`config.mk`:
```
export PLATFORM = ihp-sg13g2
export DESIGN_NAME = uart_tx_frame
export DESIGN_NICKNAME = d
export VERILOG_FILES = /design/src/rtl/uart_pkg.sv /design/src/rtl/uart_bit_timer.sv /design/src/rtl/uart_tx_frame.sv
export SDC_FILE = /design/constraint.sdc
export NUM_CORES = 1
export LEC_CHECK = 0
export ABC_AREA = 1
export BUFFER_PORTS_ARGS = -buffer_cell sg13g2_buf_2
export CAP_MARGIN = 10
export CORE_MARGIN = 17
export CORE_UTILIZATION = 55
export CTS_CLUSTER_SIZE = 8
export DETAILED_ROUTE_END_ITERATION = 10
export PLACE_DENSITY = 0.76
export SLEW_MARGIN = 20
export SYNTH_ARGS = -nofsm -noshare
export SYNTH_HDL_FRONTEND = slang
export SYNTH_SLANG_ARGS = --single-unit
export TNS_END_PERCENT = 30
```
`constraint.sdc`:
```
create_clock -name clk -period 1.35 [get_ports clk]
set_input_delay 0.27 -clock clk [delete_from_list [all_inputs] [get_ports clk]]
set_output_delay 0.27 -clock clk [all_outputs]
set_load 0.01 [all_outputs]
```
`src/rtl/uart_pkg.sv`:
```
// Shared types and constants for the UART transmit framer.
// Holds the frame FSM state encoding, parity mode codes and line idle level.
package uart_pkg;

    typedef enum logic [2:0] {
        IDLE,
        START,
        DATA,
        PARITY,
        STOP
    } state_e;

    localparam logic [1:0] PAR_NONE = 2'b00;
    localparam logic [1:0] PAR_EVEN = 2'b01;
    localparam logic [1:0] PAR_ODD  = 2'b10;

    localparam logic IDLE_LEVEL = 1'b1;

endpackage

```
`src/rtl/uart_bit_timer.sv`:
```
// Bit period timer: counts 0..CLKS_PER_BIT-1 and flags the final cycle.
// Ports: clk, rst (sync, active-high), clr (restart at 0), bit_end (last cycle of a bit).
module uart_bit_timer #(
    parameter int CLKS_PER_BIT = 16
) (
    input  logic clk,
    input  logic rst,
    input  logic clr,
    output logic bit_end
);

    localparam int TW = (CLKS_PER_BIT > 1) ? $clog2(CLKS_PER_BIT) : 1;
    localparam logic [TW-1:0] LAST = TW'(CLKS_PER_BIT - 1);

    logic [TW-1:0] cnt_q;
    logic [TW-1:0] cnt_d;

    assign bit_end = (cnt_q == LAST);

    always_comb begin
        cnt_d = cnt_q + TW'(1);
        if (clr || bit_end) begin
            cnt_d = '0;
        end
    end

    always_ff @(posedge clk) begin
        if (rst) begin
            cnt_q <= '0;
        end else begin
            cnt_q <= cnt_d;
        end
    end

endmodule

```
`src/rtl/uart_tx_frame.sv`:
```
// UART transmit framer: start, LSB-first data, optional parity, 1-2 stop bits.
// Ports: clk, rst, tx_data/tx_valid/tx_ready handshake, parity_mode, txd, busy, tx_done.
module uart_tx_frame
    import uart_pkg::*;
#(
    parameter int DATA_W       = 8,
    parameter int CLKS_PER_BIT = 16,
    parameter int STOP_BITS    = 1
) (
    input  logic              clk,
    input  logic              rst,
    input  logic [DATA_W-1:0] tx_data,
    input  logic              tx_valid,
    output logic              tx_ready,
    input  logic [1:0]        parity_mode,
    output logic              txd,
    output logic              busy,
    output logic              tx_done
);

    if (DATA_W < 5 || DATA_W > 9) begin : g_bad_data_w
        $fatal(1, "uart_tx_frame: DATA_W must be 5..9");
    end
    if (CLKS_PER_BIT < 2) begin : g_bad_cpb
        $fatal(1, "uart_tx_frame: CLKS_PER_BIT must be >= 2");
    end
    if (STOP_BITS != 1 && STOP_BITS != 2) begin : g_bad_stop
        $fatal(1, "uart_tx_frame: STOP_BITS must be 1 or 2");
    end

    localparam int CW = $clog2(DATA_W + 1);
    localparam logic [CW-1:0] DATA_LAST = CW'(DATA_W);
    localparam logic [CW-1:0] STOP_LAST = CW'(STOP_BITS);
    localparam logic [CW-1:0] CNT_ONE   = CW'(1);

    state_e            state_q, state_d;
    logic [DATA_W-1:0] shreg_q, shreg_d;
    logic [CW-1:0]     cnt_q, cnt_d;
    logic              par_en_q, par_en_d;
    logic              par_bit_q, par_bit_d;
    logic              txd_q, txd_d;
    logic              done_q, done_d;
    logic              bit_end;
    logic              idle;

    assign idle = (state_q == IDLE);

    // Held clear while idle so the first bit period starts at the accept edge.
    uart_bit_timer #(
        .CLKS_PER_BIT(CLKS_PER_BIT)
    ) u_timer (
        .clk    (clk),
        .rst    (rst),
        .clr    (idle),
        .bit_end(bit_end)
    );

    always_comb begin
        state_d   = state_q;
        shreg_d   = shreg_q;
        cnt_d     = cnt_q;
        par_en_d  = par_en_q;
        par_bit_d = par_bit_q;
        txd_d     = txd_q;
        done_d    = 1'b0;
        unique case (state_q)
            IDLE: begin
                txd_d = IDLE_LEVEL;
                if (tx_valid) begin
                    state_d  = START;
                    shreg_d  = tx_data;
                    cnt_d    = '0;
                    txd_d    = 1'b0;
                    // Reserved mode 11 behaves as no parity.
                    par_en_d = (parity_mode == PAR_EVEN) ||
                               (parity_mode == PAR_ODD);
                    // Parity captured now, since the shifter loses the word.
                    par_bit_d = (^tx_data) ^ (parity_mode == PAR_ODD);
                end
            end
            START: begin
                if (bit_end) begin
                    state_d = DATA;
                    txd_d   = shreg_q[0];
                    shreg_d = shreg_q >> 1;
                    cnt_d   = CNT_ONE;
                end
            end
            DATA: begin
                if (bit_end) begin
                    if (cnt_q == DATA_LAST) begin
                        if (par_en_q) begin
                            state_d = PARITY;
                            txd_d   = par_bit_q;
                        end else begin
                            state_d = STOP;
                            txd_d   = IDLE_LEVEL;
                            cnt_d   = CNT_ONE;
                        end
                    end else begin
                        txd_d   = shreg_q[0];
                        shreg_d = shreg_q >> 1;
                        cnt_d   = cnt_q + CNT_ONE;
                    end
                end
            end
            PARITY: begin
                if (bit_end) begin
                    state_d = STOP;
                    txd_d   = IDLE_LEVEL;
                    cnt_d   = CNT_ONE;
                end
            end
            STOP: begin
                if (bit_end) begin
                    if (cnt_q == STOP_LAST) begin
                        state_d = IDLE;
                        done_d  = 1'b1;
                        cnt_d   = '0;
                    end else begin
                        cnt_d = cnt_q + CNT_ONE;
                    end
                end
            end
            default: begin
                state_d = IDLE;
                txd_d   = IDLE_LEVEL;
                cnt_d   = '0;
            end
        endcase
    end

    always_ff @(posedge clk) begin
        if (rst) begin
            state_q   <= IDLE;
            shreg_q   <= '0;
            cnt_q     <= '0;
            par_en_q  <= 1'b0;
            par_bit_q <= 1'b0;
            txd_q     <= IDLE_LEVEL;
            done_q    <= 1'b0;
        end else begin
            state_q   <= state_d;
            shreg_q   <= shreg_d;
            cnt_q     <= cnt_d;
            par_en_q  <= par_en_d;
            par_bit_q <= par_bit_d;
            txd_q     <= txd_d;
            done_q    <= done_d;
        end
    end

    assign txd      = txd_q;
    assign tx_ready = idle;
    assign busy     = !idle;
    assign tx_done  = done_q;

endmodule

```
======== Word-level counts from Yosys, hierarchy flattened ========
Cells that the tools add are included.
operators by class
  $add $sub $neg .......................... 2
  eq/ne operators ......................... 19
  multiplexer cells ....................... 30
  bitwise gates (word level) .............. 3
  reduce and logical (&&, ||, !) cells .... 14
operator list
  kind                                                                     count
  8-bit two-way mux                                                        4
  4-bit two-way mux                                                        7
  3-bit two-way mux                                                        8
  8-bit one-hot mux with 3 select lines                                    1
  4-bit one-hot mux with 4 select lines                                    1
  3-bit one-hot mux with 5 select lines                                    1
  2-bit by 1-bit inequality test with 1-bit output, second input constant  5
  5-bit AND reduction                                                      2
  4-bit by 1-bit adder with 4-bit output, second input constant            2
  4-bit equality test, second input constant                               2
  2-bit inequality test, second input constant                             4
  8-bit XOR reduction                                                      1
  1-bit two-way mux                                                        7
  7-bit AND reduction                                                      1
  3-bit by 2-bit equality test with 1-bit output, second input constant    2
  1-bit one-hot mux with 5 select lines                                    1
  4-bit by 1-bit equality test with 1-bit output, second input constant    1
  4-bit AND reduction                                                      1
  2-bit OR reduction                                                       2
  3-bit by 1-bit equality test with 1-bit output, second input constant    1
  3-bit equality test, second input constant                               1
  3-bit logical NOT                                                        1
  3-bit inequality test, second input constant                             1
  3-bit nonzero test                                                       1
  other kinds (8)                                                          10
storage, ports and cells
  bits in registers ....................... 23
  bits of input ports ..................... 13
  word-level logic and storage cells ...... 76

======== Logic depth before layout (Yosys ltp) ========
Gate-level depths: netlist (run 1).
  depth in word-level cells ............... 4
  depth in mapped cells ................... 12

======== Hierarchy ========
From an unflattened synthesis (run 1), not the netlist that was laid out.
second synthesis, totals
  cells, all modules ...................... 193
  area total of the unflattened synthesis .. 2703.5 µm²
modules (own cells, without submodules)
  module          times used  cells an instance  area each (µm²)  seq. area each (µm²)
  uart_tx_frame   1           172                2360.5           930.8
  uart_bit_timer  1           21                 342.9            196.0

======== Worst setup path before layout (run 1) ========
No wires, ideal clock.
  path type ............................... register to register
  start ................................... register state_q[2]
  end ..................................... register shreg_q[5]
  library setup time ...................... 0.122 ns
  arrival ................................. 0.895 ns
  data required time ...................... 1.228 ns
  path slack .............................. 0.333 ns
  cell stages (with the launch flop) ...... 12
  buffers on the path ..................... 1
  cells stage by stage .................... dfrbpq_1 nor2_2 nand2_2 inv_1 nand2_1 inv_1 nor2_1 nand2b_2 buf_8 nor2_2 a21oi_2 nor2_2
on the way
  word-level cells in the longest chain between the ends .. 3
RTL lines
  what                                                                    line                  source
  from (decl)                                                             uart_tx_frame.sv:36   state_e state_q, state_d;
  from (signal assigned)                                                  uart_tx_frame.sv:143  state_q <= state_d;
  3-bit by 2-bit equality test with 1-bit output (tied with other cells)  uart_tx_frame.sv:66   unique case (state_q)
  2-bit inequality test (no source line) (tied with other cells)          --
  5-bit AND reduction (no source line)                                    --
  to (signal assigned)                                                    uart_tx_frame.sv:144  shreg_q <= shreg_d;
  to (decl)                                                               uart_tx_frame.sv:37   logic [DATA_W-1:0] shreg_q, shreg_d;
Several ways; a longest one is shown, not always the timed one.
A chain may end at the register's enable or synchronous reset.

======== Final worst setup path (run 1) ========
  start ................................... register state_q[2]
  end ..................................... register shreg_q[6]
The elaborated chain is that of the path after synthesis.

==> results.yml, run 1 <==
run_status:
  status: "completed"
global_route:
  grt-ovfl-total: 0
  grt_pass1_wl_mm: 7.16
  antenna_found_initial: 0
  track_usage_pct: 5.82
  grt_pass1_vias: 1335
  grt_max_degree: 9
place:
  finalWeightedCongestion: 0.512
  place_ws_ns: 0.125
  dp_cells: 248
  dp_hpwl_mm: 3.45
  io_buffers: 16
synthesis:
  syn_area_per_cell_um2: 13.5
  yosysSeqAreaShare_pct: 40.3
  synthCells: 208
  ys_ff_latch: 23
  yosysWarningCount: 1
  synthesis.area_um2: 2800
  synthDistinctLibCells: 24
clock_network:
  clk_latency_ns: 0.20
  clkSlewWorstSetupHoldPaths_ns: 0.05
  cts_root_buffer: "buf_4"
  postCtsSetupBuffers: 0
  cts_tree: "done"
  clock-sinks: 23
  numCtsBuffers: 5
  cts_buffer_depth: 2
  cts_htree_levels: 2
floorplanning:
  fp-row-count: 18
  core_area_um2: 4830
  start_util_pct: 57.9
  tap_cells: 0
  io_pins: 17
  die_y_um: 105
  dieArea_um2: 11100
  dieWidth_um: 105
min_path:
  min_from: "rst"
  holdPathStages: 2
  hp-class: "in -> reg"
  holdPathEnd: "cnt_q[3]$_SDFFE_PP0P_"
sta:
  rsz0062_at_grt: "false"
  finalMaxSlewViolations: 0
  finalHoldViolCount: 0
  drv_fanout: 0
  period_minus_slack_ns: 1.22
  timing.hold.ws_ns: 0.270
  setup_viol: 0
  slew_headroom_pct: 90.1
  clock.fmax_mhz: 822
  max_slew.worst_pin.slew_ns: 0.247
  finalCritPeriodShare_pct: 90.1
  fin_setup_tns_ns: 0
  fin_skew_ns: 0.00736
  fin_ws_ns: 0.133
power_and_ir_drop:
  power_density_nw_per_um2: 806
  p_sw_share_pct: 33.7
  comb_power_share_pct: 38.3
  clockPowerShare_pct: 11.4
  peakVddDrop_mv: 9.98
  internal-power_mw: 1.70
  seqPwrFrac_pct: 50.3
  leakage_nw: 114
  switchingPower_mw: 0.865
drt:
  drc_errors: 0
  drt_wl_total_mm: 4.17
  antenna_left: 0
  firstDrtPassIters: 4
  drt-initial-drc-count: 48
  vias: 1254
  routedWlPerCell_um: 16.4
  via_per_inst: 4.94
worst_setup_path:
  slowest_delay_ns: 0.28
  crit_type: "reg -> reg"
  ff2ff_path_depth: 11
  crit_path_cell_trace: "nor2_2, nand2_2, inv_1, nand2_1, inv_1, nor2_1, nand2b_2, buf_2, nor2_1, a21oi_2, nor2_2"
  cpMaxStageDelayCell: "dfrbpq_1"
  rr_startpoint: "state_q[2]$_SDFFE_PP0P_"
  startpoint_type: "register"
  worstPathMaxFanout: 8
  crit_required_ns: 1.43
  worstSetupEndpointType: "register"
  r2r_setup_slack_ns: 0.13
  timing.rr.end: "shreg_q[6]$_SDFFE_PP0P_"
  worstPathArrival_ns: 1.30
finish:
  antenna_cells: 0
  nNetsFinal: 268
  final_common_cell: "nor2_1"
  final_cell_mix: "nor2_1, nand2_1, dfrbpq_1, tiehi, inv_1"
  final_layout_size_suffix_gt1_share_pct: 24.8
  n_fill_cell: 271
  multiInputGateArea_um2: 1470
  seqCellArea_um2: 1130
  final_cell_count_no_fill: 254
  area_growth_pct: 13.7
job:
  maxCapViolCount: 0
logic make-up (layout without fill, tap and decap cells):
kind of cell	after synthesis	in the layout	synth area share [%]
other	1	23	0.259
AO/OA/AOI/OAI	30	30	11.5
flip-flops	23	23	40.3
buffers and inverters	28	52	6.81
AND/OR/NAND/NOR	117	117	36.5
XOR/XNOR	9	9	4.67
registers in the layout, summed over array words and instances, names as in the netlist:
name and count:
state_q 3, par_bit_q 1, cnt_q 4, txd 1
shreg_q 8, u_timer.cnt_q 4, par_en_q 1, tx_done 1
critical path, delay by kind of cell, from the launching register on:
kind / cells / cell delay, ns
simple gates: 7 / 0.51
flops: 1 / 0.28
buf+inv: 3 / 0.26
compound gates: 1 / 0.05
cells in the mapped netlist:
cell	instances	share of area (%)
nor2_2	15	5.8
tiehi	1	0.26
dfrbpq_1	23	40
o21ai_1	8	2.6
nor2_1	38	9.9
nor3_2	4	2.3
a21oi_2	9	4.7
nand3b_1	1	0.45
inv_4	2	0.78
nor2b_1	11	3.6
xnor2_1	8	4.2
xor2_1	1	0.52
nand3_1	6	1.9
nand2b_1	4	1.3
and2_1	1	0.32
nand2_1	26	6.7
nor3_1	4	1.3
buf_1	2	0.52
nand2_2	6	2.3
buf_8	1	0.84
nand2b_2	1	0.52
inv_1	20	3.9
inv_2	3	0.78
a21oi_1	13	4.2
power by group through the flow:
stage          registers (mW)  clock network, mW  logic, mW
2_1_floorplan            1.29                  0      0.795
3_3_place_gp             1.30                  0      0.967
3_5_place_dp             1.31                  0      0.980
4_1_cts                  1.29              0.301      0.983
5_1_grt                  1.31              0.329       1.11
6_report                 1.29              0.293      0.982
worst max path at each step:
stage                            start                 endpoint  slack, ns  cells past startpoint
6_report       state_q[2]$_SDFFE_PP0P_  shreg_q[6]$_SDFFE_PP0P_       0.13                     11
5_1_grt        state_q[2]$_SDFFE_PP0P_  shreg_q[4]$_SDFFE_PP0P_      0.004                     11
4_1_cts        state_q[2]$_SDFFE_PP0P_  shreg_q[2]$_SDFFE_PP0P_       0.11                     10
3_5_place_dp   state_q[2]$_SDFFE_PP0P_  shreg_q[2]$_SDFFE_PP0P_       0.12                     10
3_3_place_gp   state_q[2]$_SDFFE_PP0P_  shreg_q[3]$_SDFFE_PP0P_       0.15                     10
2_1_floorplan  state_q[2]$_SDFFE_PP0P_  shreg_q[5]$_SDFFE_PP0P_       0.33                     11
layer usage:
layer	GRT usage, %	vias to the layer above	wire length, um
Metal4	0	0	50
Metal3	8.81	10	1630
Metal2	15.3	509	2500
Metal5	0	-	0
Metal1	-	735	-
final cells by class:
type / instances / area share, %
Tie cell: 23 / 5.25
Clock buffer: 5 / 2.28
Clock inverter: 1 / 0.171
Inverter: 25 / 4.79
Multi-Input combinational cell: 156 / 46.3
Timing Repair Buffer: 21 / 5.82
Sequential cell: 23 / 35.4
what timing repair did:
item,in CTS,in global routing
hold buffers,0,0
setup endpoints to repair,0,2
resized for setup,0,1
metrics by stage:
step / instance area [um^2] / utilization, % / power, mW
global placement: 3100 / 64.2 / 2.27
detailed placement: 3100 / 64.2 / 2.29
floorplan: 2960 / - / 2.08
global route: 3180 / 65.8 / 2.75
finish: 3180 / 65.8 / 2.57
CTS: 3180 / 65.8 / 2.58
Power figures use the tool's default switching activity.
==> run 2, diff against run 1 <==
--- a/config.mk
+++ b/config.mk
@@ -5,14 +5,13 @@
 export SDC_FILE = /design/constraint.sdc
 export NUM_CORES = 1
 export LEC_CHECK = 0
-export ABC_AREA = 1
 export BUFFER_PORTS_ARGS = -buffer_cell sg13g2_buf_2
 export CAP_MARGIN = 10
 export CORE_MARGIN = 17
 export CORE_UTILIZATION = 55
 export CTS_CLUSTER_SIZE = 8
 export DETAILED_ROUTE_END_ITERATION = 10
-export PLACE_DENSITY = 0.76
+export PLACE_DENSITY = 0.77
 export SLEW_MARGIN = 20
 export SYNTH_ARGS = -nofsm -noshare
 export SYNTH_HDL_FRONTEND = slang
==> constraint.sdc (replaced) <==
create_clock -name clk -period 1.6 [get_ports clk]
set_input_delay 0.32 -clock clk [delete_from_list [all_inputs] [get_ports clk]]
set_output_delay 0.32 -clock clk [all_outputs]
set_load 0.1 [all_outputs]
==> results.yml, run 2 <==
run_status:
  status: "completed"
power_and_ir_drop:
  peakVddDrop_mv: 5.56
  clockPowerShare_pct: 13.8
  switchingPower_mw: 0.309
  seqPwrFrac_pct: 64.2
  leakage_nw: 99.6
  comb_power_share_pct: 22.0
  internal-power_mw: 1.02
  p_sw_share_pct: 23.2
  power_density_nw_per_um2: 446
drt:
  antenna_left: 0
  drc_errors: 0
  vias: 1301
  drt-initial-drc-count: 152
  routedWlPerCell_um: 20.6
  firstDrtPassIters: 4
  via_per_inst: 5.97
  drt_wl_total_mm: 4.48
synthesis:
  yosysWarningCount: 1
  synthFlopType: "dfrbpq_1"
  ys_top_cells_by_area: "dfrbpq_1, a21oi_1, mux2_1"
  ys_ff_latch: 23
  synthDistinctLibCells: 29
  post-synth-top-count-cell: "dfrbpq_1"
  synthesis.area_um2: 2610
  ys_top_cells_by_count: "dfrbpq_1, a21oi_1, nand2_1"
  yosysTopAreaCellShare_pct: 43.2
  syn_area_per_cell_um2: 15.4
  synthCells: 169
  yosysSeqAreaShare_pct: 43.2
  synth_largest_area_cell: "dfrbpq_1"
worst_setup_path:
  worstSetupEndpointType: "output port"
  slowest_delay_ns: 0.27
  path_common_cell: "buf_1"
  crit_start: "state_q[2]$_SDFFE_PP0P_"
  cp_num_cells: 4
  startpoint_type: "register"
  path_delay_family: "buffers and inverters"
  crit_end: "tx_ready"
  rr_startpoint: "state_q[0]$_SDFFE_PP0P_"
  crit_required_ns: 1.28
  crit_path_cell_trace: "buf_1, nor3_1, buf_1, buf_2"
  crit_type: "reg -> out"
  ff2ff_path_depth: 6
  r2r_setup_slack_ns: 0.18
  worstPathMaxFanout: 7
  worstPathArrival_ns: 1.18
  timing.rr.end: "shreg_q[4]$_SDFFE_PP0P_"
  path_buf_inv: 3
  cpMaxStageDelayCell: "buf_2"
global_route:
  grt_pass1_vias: 1316
  antenna_found_initial: 0
  grt-ovfl-total: 0
  grt_max_degree: 9
  track_usage_pct: 6.46
  grt_pass1_wl_mm: 7.61
clock_network:
  numCtsBuffers: 5
  clk_latency_ns: 0.21
  postCtsSetupBuffers: 0
  clkSlewWorstSetupHoldPaths_ns: 0.06
  cts_tree: "done"
  clock-sinks: 23
  postCtsHoldBufs: 0
  cts_buffer_depth: 2
  cts_resized: 0
  cts_root_buffer: "buf_2"
  cts_htree_levels: 2
finish:
  antenna_cells: 0
  n_fill_cell: 216
  regMostFlops: "shreg_q"
  largest_reg_flops: 8
  top_regs: "shreg_q: 8 flops, cnt_q: 4 flops, u_timer.cnt_q: 4 flops"
  final_cell_mix: "dfrbpq_1, tiehi, buf_2"
  nNetsFinal: 232
  final_layout_size_suffix_gt1_share_pct: 11.9
  area_growth_pct: 14.5
  finalInstanceArea_um2: 2990
min_path:
  min_from: "rst"
  hp-class: "in -> reg"
floorplanning:
  dieArea_um2: 10600
  io_pins: 17
  dieWidth_um: 103
  tap_cells: 0
  die_y_um: 103
  start_util_pct: 59.6
  fp-row-count: 17
  core_area_um2: 4380
sta:
  finalCritPeriodShare_pct: 93.8
  fin_setup_tns_ns: 0
  rsz0062_at_grt: "false"
  clock.fmax_mhz: 667
  drv_fanout: 0
  finalMaxSlewViolations: 0
  fin_skew_ns: 0.00520
  setup_viol: 0
  finalHoldViolCount: 0
  period_minus_slack_ns: 1.50
  max_slew.worst_pin.slew_ns: 0.412
  slew_headroom_pct: 83.6
place:
  finalWeightedCongestion: 0.512
  dp_hpwl_mm: 3.55
  placed_cell_area_um2: 2940
  io_buffers: 16
job:
  maxCapViolCount: 0
-- run 2: cell types whose count changed in the layout (fill, tap and decap cells not counted), moves of 8 or more --
cell / delta
buf_1: +9
nor2_2: -15
inv_1: -14
mux2_1: +9
nand2_1: -10
a21oi_2: -8
nor2_1: -27
-- run 2: layout make-up --
class                   count  area [um^2]  share of cell area [%]
repair buffers             29          241                    8.08
clock buffers               5         45.4                    1.52
clock inverters             1         5.44                   0.182
multi-input cells         130         1360                    45.6
flip-flops and latches     23         1130                    37.7
inverters                   7         39.9                    1.34
tie cells                  23          167                    5.59
-- run 2: metal layers --
layer	track usage [%]	vias up	routed length [um]
Metal5	0	-	4
Metal3	9.72	49	1890
Metal1	-	682	-
Metal4	0.689	2	249
Metal2	16.4	568	2340
-- run 2: stage by stage --
step                instances  hold slack [ns]  power [mW]  utilization [%]  worst slack, ns
finish                    218            0.280        1.33             68.2           0.0998
global route              218            0.257        1.39             68.2          0.00309
CTS                       218            0.273        1.33             68.2           0.0940
detailed placement        212            0.288        1.16             67.0            0.221
global placement          212            0.279        1.15             67.0            0.239
floorplan                 191            0.268        1.09                -            0.110
-- run 2: kinds of logic (layout without fill, tap and decap cells) --
kind of cell | Yosys count | after routing | share of synthesized area, %
XOR/XNOR | 11 | 11 | 6.12
multiplexers | 9 | 9 | 6.26
buffers and inverters | 15 | 42 | 4.38
other | 1 | 23 | 0.278
AO/OA/AOI/OAI | 33 | 33 | 13.4
flip-flops | 23 | 23 | 43.2
AND/OR/NAND/NOR | 77 | 77 | 26.4
-- run 2: worst min-delay path by stage --
stage / slack, ns / cells past startpoint / endpoint
after floorplan: 0.27 / 2 / par_bit_q$_SDFFE_PP0P_
after CTS: 0.27 / 2 / shreg_q[3]$_SDFFE_PP0P_
final: 0.28 / 2 / par_en_q$_SDFFE_PP0P_
after detailed placement: 0.29 / 2 / par_bit_q$_SDFFE_PP0P_
after global placement: 0.28 / 2 / par_bit_q$_SDFFE_PP0P_
after global routing: 0.26 / 2 / shreg_q[3]$_SDFFE_PP0P_
-- run 2: power groups by stage --
stage	combinational (mW)	sequential (mW)	clock (mW)
floorplan	0.215	0.878	0
global placement	0.285	0.868	0
detailed placement	0.290	0.869	0
CTS	0.291	0.854	0.189
global route	0.321	0.855	0.218
finish	0.293	0.854	0.184
==> run 3, diff against run 2 <==
--- a/config.mk
+++ b/config.mk
@@ -12,6 +12,7 @@
 export CTS_CLUSTER_SIZE = 8
 export DETAILED_ROUTE_END_ITERATION = 10
 export PLACE_DENSITY = 0.77
+export REMOVE_ABC_BUFFERS = 1
 export SLEW_MARGIN = 20
 export SYNTH_ARGS = -nofsm -noshare
 export SYNTH_HDL_FRONTEND = slang
==> results.yml, run 3 (same netlist as run 2, synthesis figures left out) <==
sta:
  period_minus_slack_ns: 1.42
  slew_headroom_pct: 80.9
  drv_fanout: 0
  fin_skew_ns: 0.00948
  rsz0062_at_grt: "false"
  clock.fmax_mhz: 706
  finalMaxSlewViolations: 0
  finalHoldViolCount: 0
  finalCritPeriodShare_pct: 88.5
  max_slew.worst_pin.slew_ns: 0.479
  setup_viol: 0
clock_network:
  cts_buffer_depth: 2
  clk_latency_ns: 0.20
  numCtsBuffers: 5
  cts_htree_levels: 2
  clkSlewWorstSetupHoldPaths_ns: 0.07
  cts_tree: "done"
  clock-sinks: 23
  cts_root_buffer: "buf_2"
global_route:
  antenna_found_initial: 0
  grt-ovfl-total: 0
  grt_pass1_wl_mm: 7.61
  grt_max_degree: 9
  track_usage_pct: 6.39
  grt_pass1_vias: 1320
floorplanning:
  start_util_pct: 59.6
  io_pins: 17
  core_area_um2: 4380
  tap_cells: 0
  dieWidth_um: 103
  dieArea_um2: 10600
  die_y_um: 103
  fp-row-count: 17
run_status:
  status: "completed"
finish:
  post-route-util_pct: 68.3
  nNetsFinal: 231
  antenna_cells: 0
  largest_reg_flops: 8
  regMostFlops: "shreg_q"
  multiInputGateArea_um2: 1370
  seqCellArea_um2: 1130
  top_regs: "shreg_q: 8 flops, cnt_q: 4 flops, u_timer.cnt_q: 4 flops"
  finalInstanceArea_um2: 2990
  final_cell_mix: "buf_2, dfrbpq_1, tiehi"
  area_growth_pct: 14.6
  n_fill_cell: 225
  final_layout_size_suffix_gt1_share_pct: 12.9
drt:
  drt_wl_total_mm: 4.50
  via_per_inst: 6.16
  routedWlPerCell_um: 20.7
  drt-initial-drc-count: 157
  vias: 1337
  antenna_left: 0
  firstDrtPassIters: 4
  drc_errors: 0
worst_setup_path:
  startpoint_type: "register"
  worstSetupEndpointType: "register"
  slowest_delay_ns: 0.23
  crit_path_cell_trace: "buf_1, or2_1, o21ai_1, a221oi_1, buf_2, buf_1, nand2_1, a21oi_1"
  crit_type: "reg -> reg"
  path_common_cell: "buf_1"
  cpMaxStageDelayCell: "dfrbpq_1"
  worstPathArrival_ns: 1.48
  worstPathMaxFanout: 8
  crit_required_ns: 1.67
job:
  maxCapViolCount: 0
place:
  placed_cell_area_um2: 2930
  finalWeightedCongestion: 0.485
  io_buffers: 16
  dp_hpwl_mm: 3.67
power_and_ir_drop:
  leakage_nw: 98.6
  power_density_nw_per_um2: 446
  peakVddDrop_mv: 5.97
min_path:
  hp-class: "reg -> reg"
[run 3: cell types whose count changed in the layout (fill, tap and decap cells not counted), sizes merged]
cell / before / now
buf: 34 / 33
[run 3: layout make-up]
type                       instances  share of cell area, %
inverter                           7                   1.27
clock inverter                     1                  0.182
clock buffer                       5                   1.52
tie                               23                   5.58
sequential                        23                   37.7
timing repair buffer              28                   7.89
multi-input combinational        130                   45.9
[run 3: metal layers]
metal / vias to the layer above / wire length, um / track usage (%)
Metal1: 682 / - / -
Metal2: 579 / 2340 / 17.1
Metal3: 74 / 1780 / 8.87
Metal4: 2 / 376 / 0.781
Metal5: - / 3 / 0
[run 3: path summary, 6_finish.rpt]
check / slack, ns / start / end / cells past startpoint
max: 0.18 / state_q[1]$_SDFFE_PP0P_ / shreg_q[6]$_SDFFE_PP0P_ / 8
max reg2reg: 0.18 / state_q[1]$_SDFFE_PP0P_ / shreg_q[6]$_SDFFE_PP0P_ / 8
min: 0.30 / par_bit_q$_SDFFE_PP0P_ / par_bit_q$_SDFFE_PP0P_ / 2
min reg2reg: 0.30 / par_bit_q$_SDFFE_PP0P_ / par_bit_q$_SDFFE_PP0P_ / 2
[run 3: worst max-delay path, delay by kind of cell, from the launching register on]
family	cells	cell delay, ns
AOI/OAI and AO/OA	3	0.34
and+or+nand+nor	2	0.24
DFF	1	0.23
buffers and inverters	3	0.47
[run 3: timing repair]
| item | CTS | global route |
|---|---|---|
| resized for setup | 0 | 3 |
| endpoints found under the hold margin | 0 | 0 |
| hold buffers | 0 | 0 |
| endpoints found under the setup margin | 0 | 3 |
| setup buffers | 0 | 0 |
[run 3: through the flow]
step / setup TNS (ns) / worst slack [ns] / cells / power [mW] / hold slack, ns
after global placement: 0 / 0.281 / 211 / 1.16 / 0.284
after floorplan: -7.14 / -1.07 / 183 / 1.09 / 0.268
after detailed placement: 0 / 0.178 / 211 / 1.16 / 0.290
after global routing: 0 / 0.0279 / 217 / 1.40 / 0.291
final: 0 / 0.184 / 217 / 1.33 / 0.302
after CTS: 0 / 0.0617 / 217 / 1.34 / 0.310
[run 3: power breakdown]
group / total, mW / internal [mW] / switching, mW
clock network: 0.180 / 0.0644 / 0.116
registers: 0.853 / 0.832 / 0.0218
logic: 0.301 / 0.128 / 0.173
total: 1.33 / 1.02 / 0.310
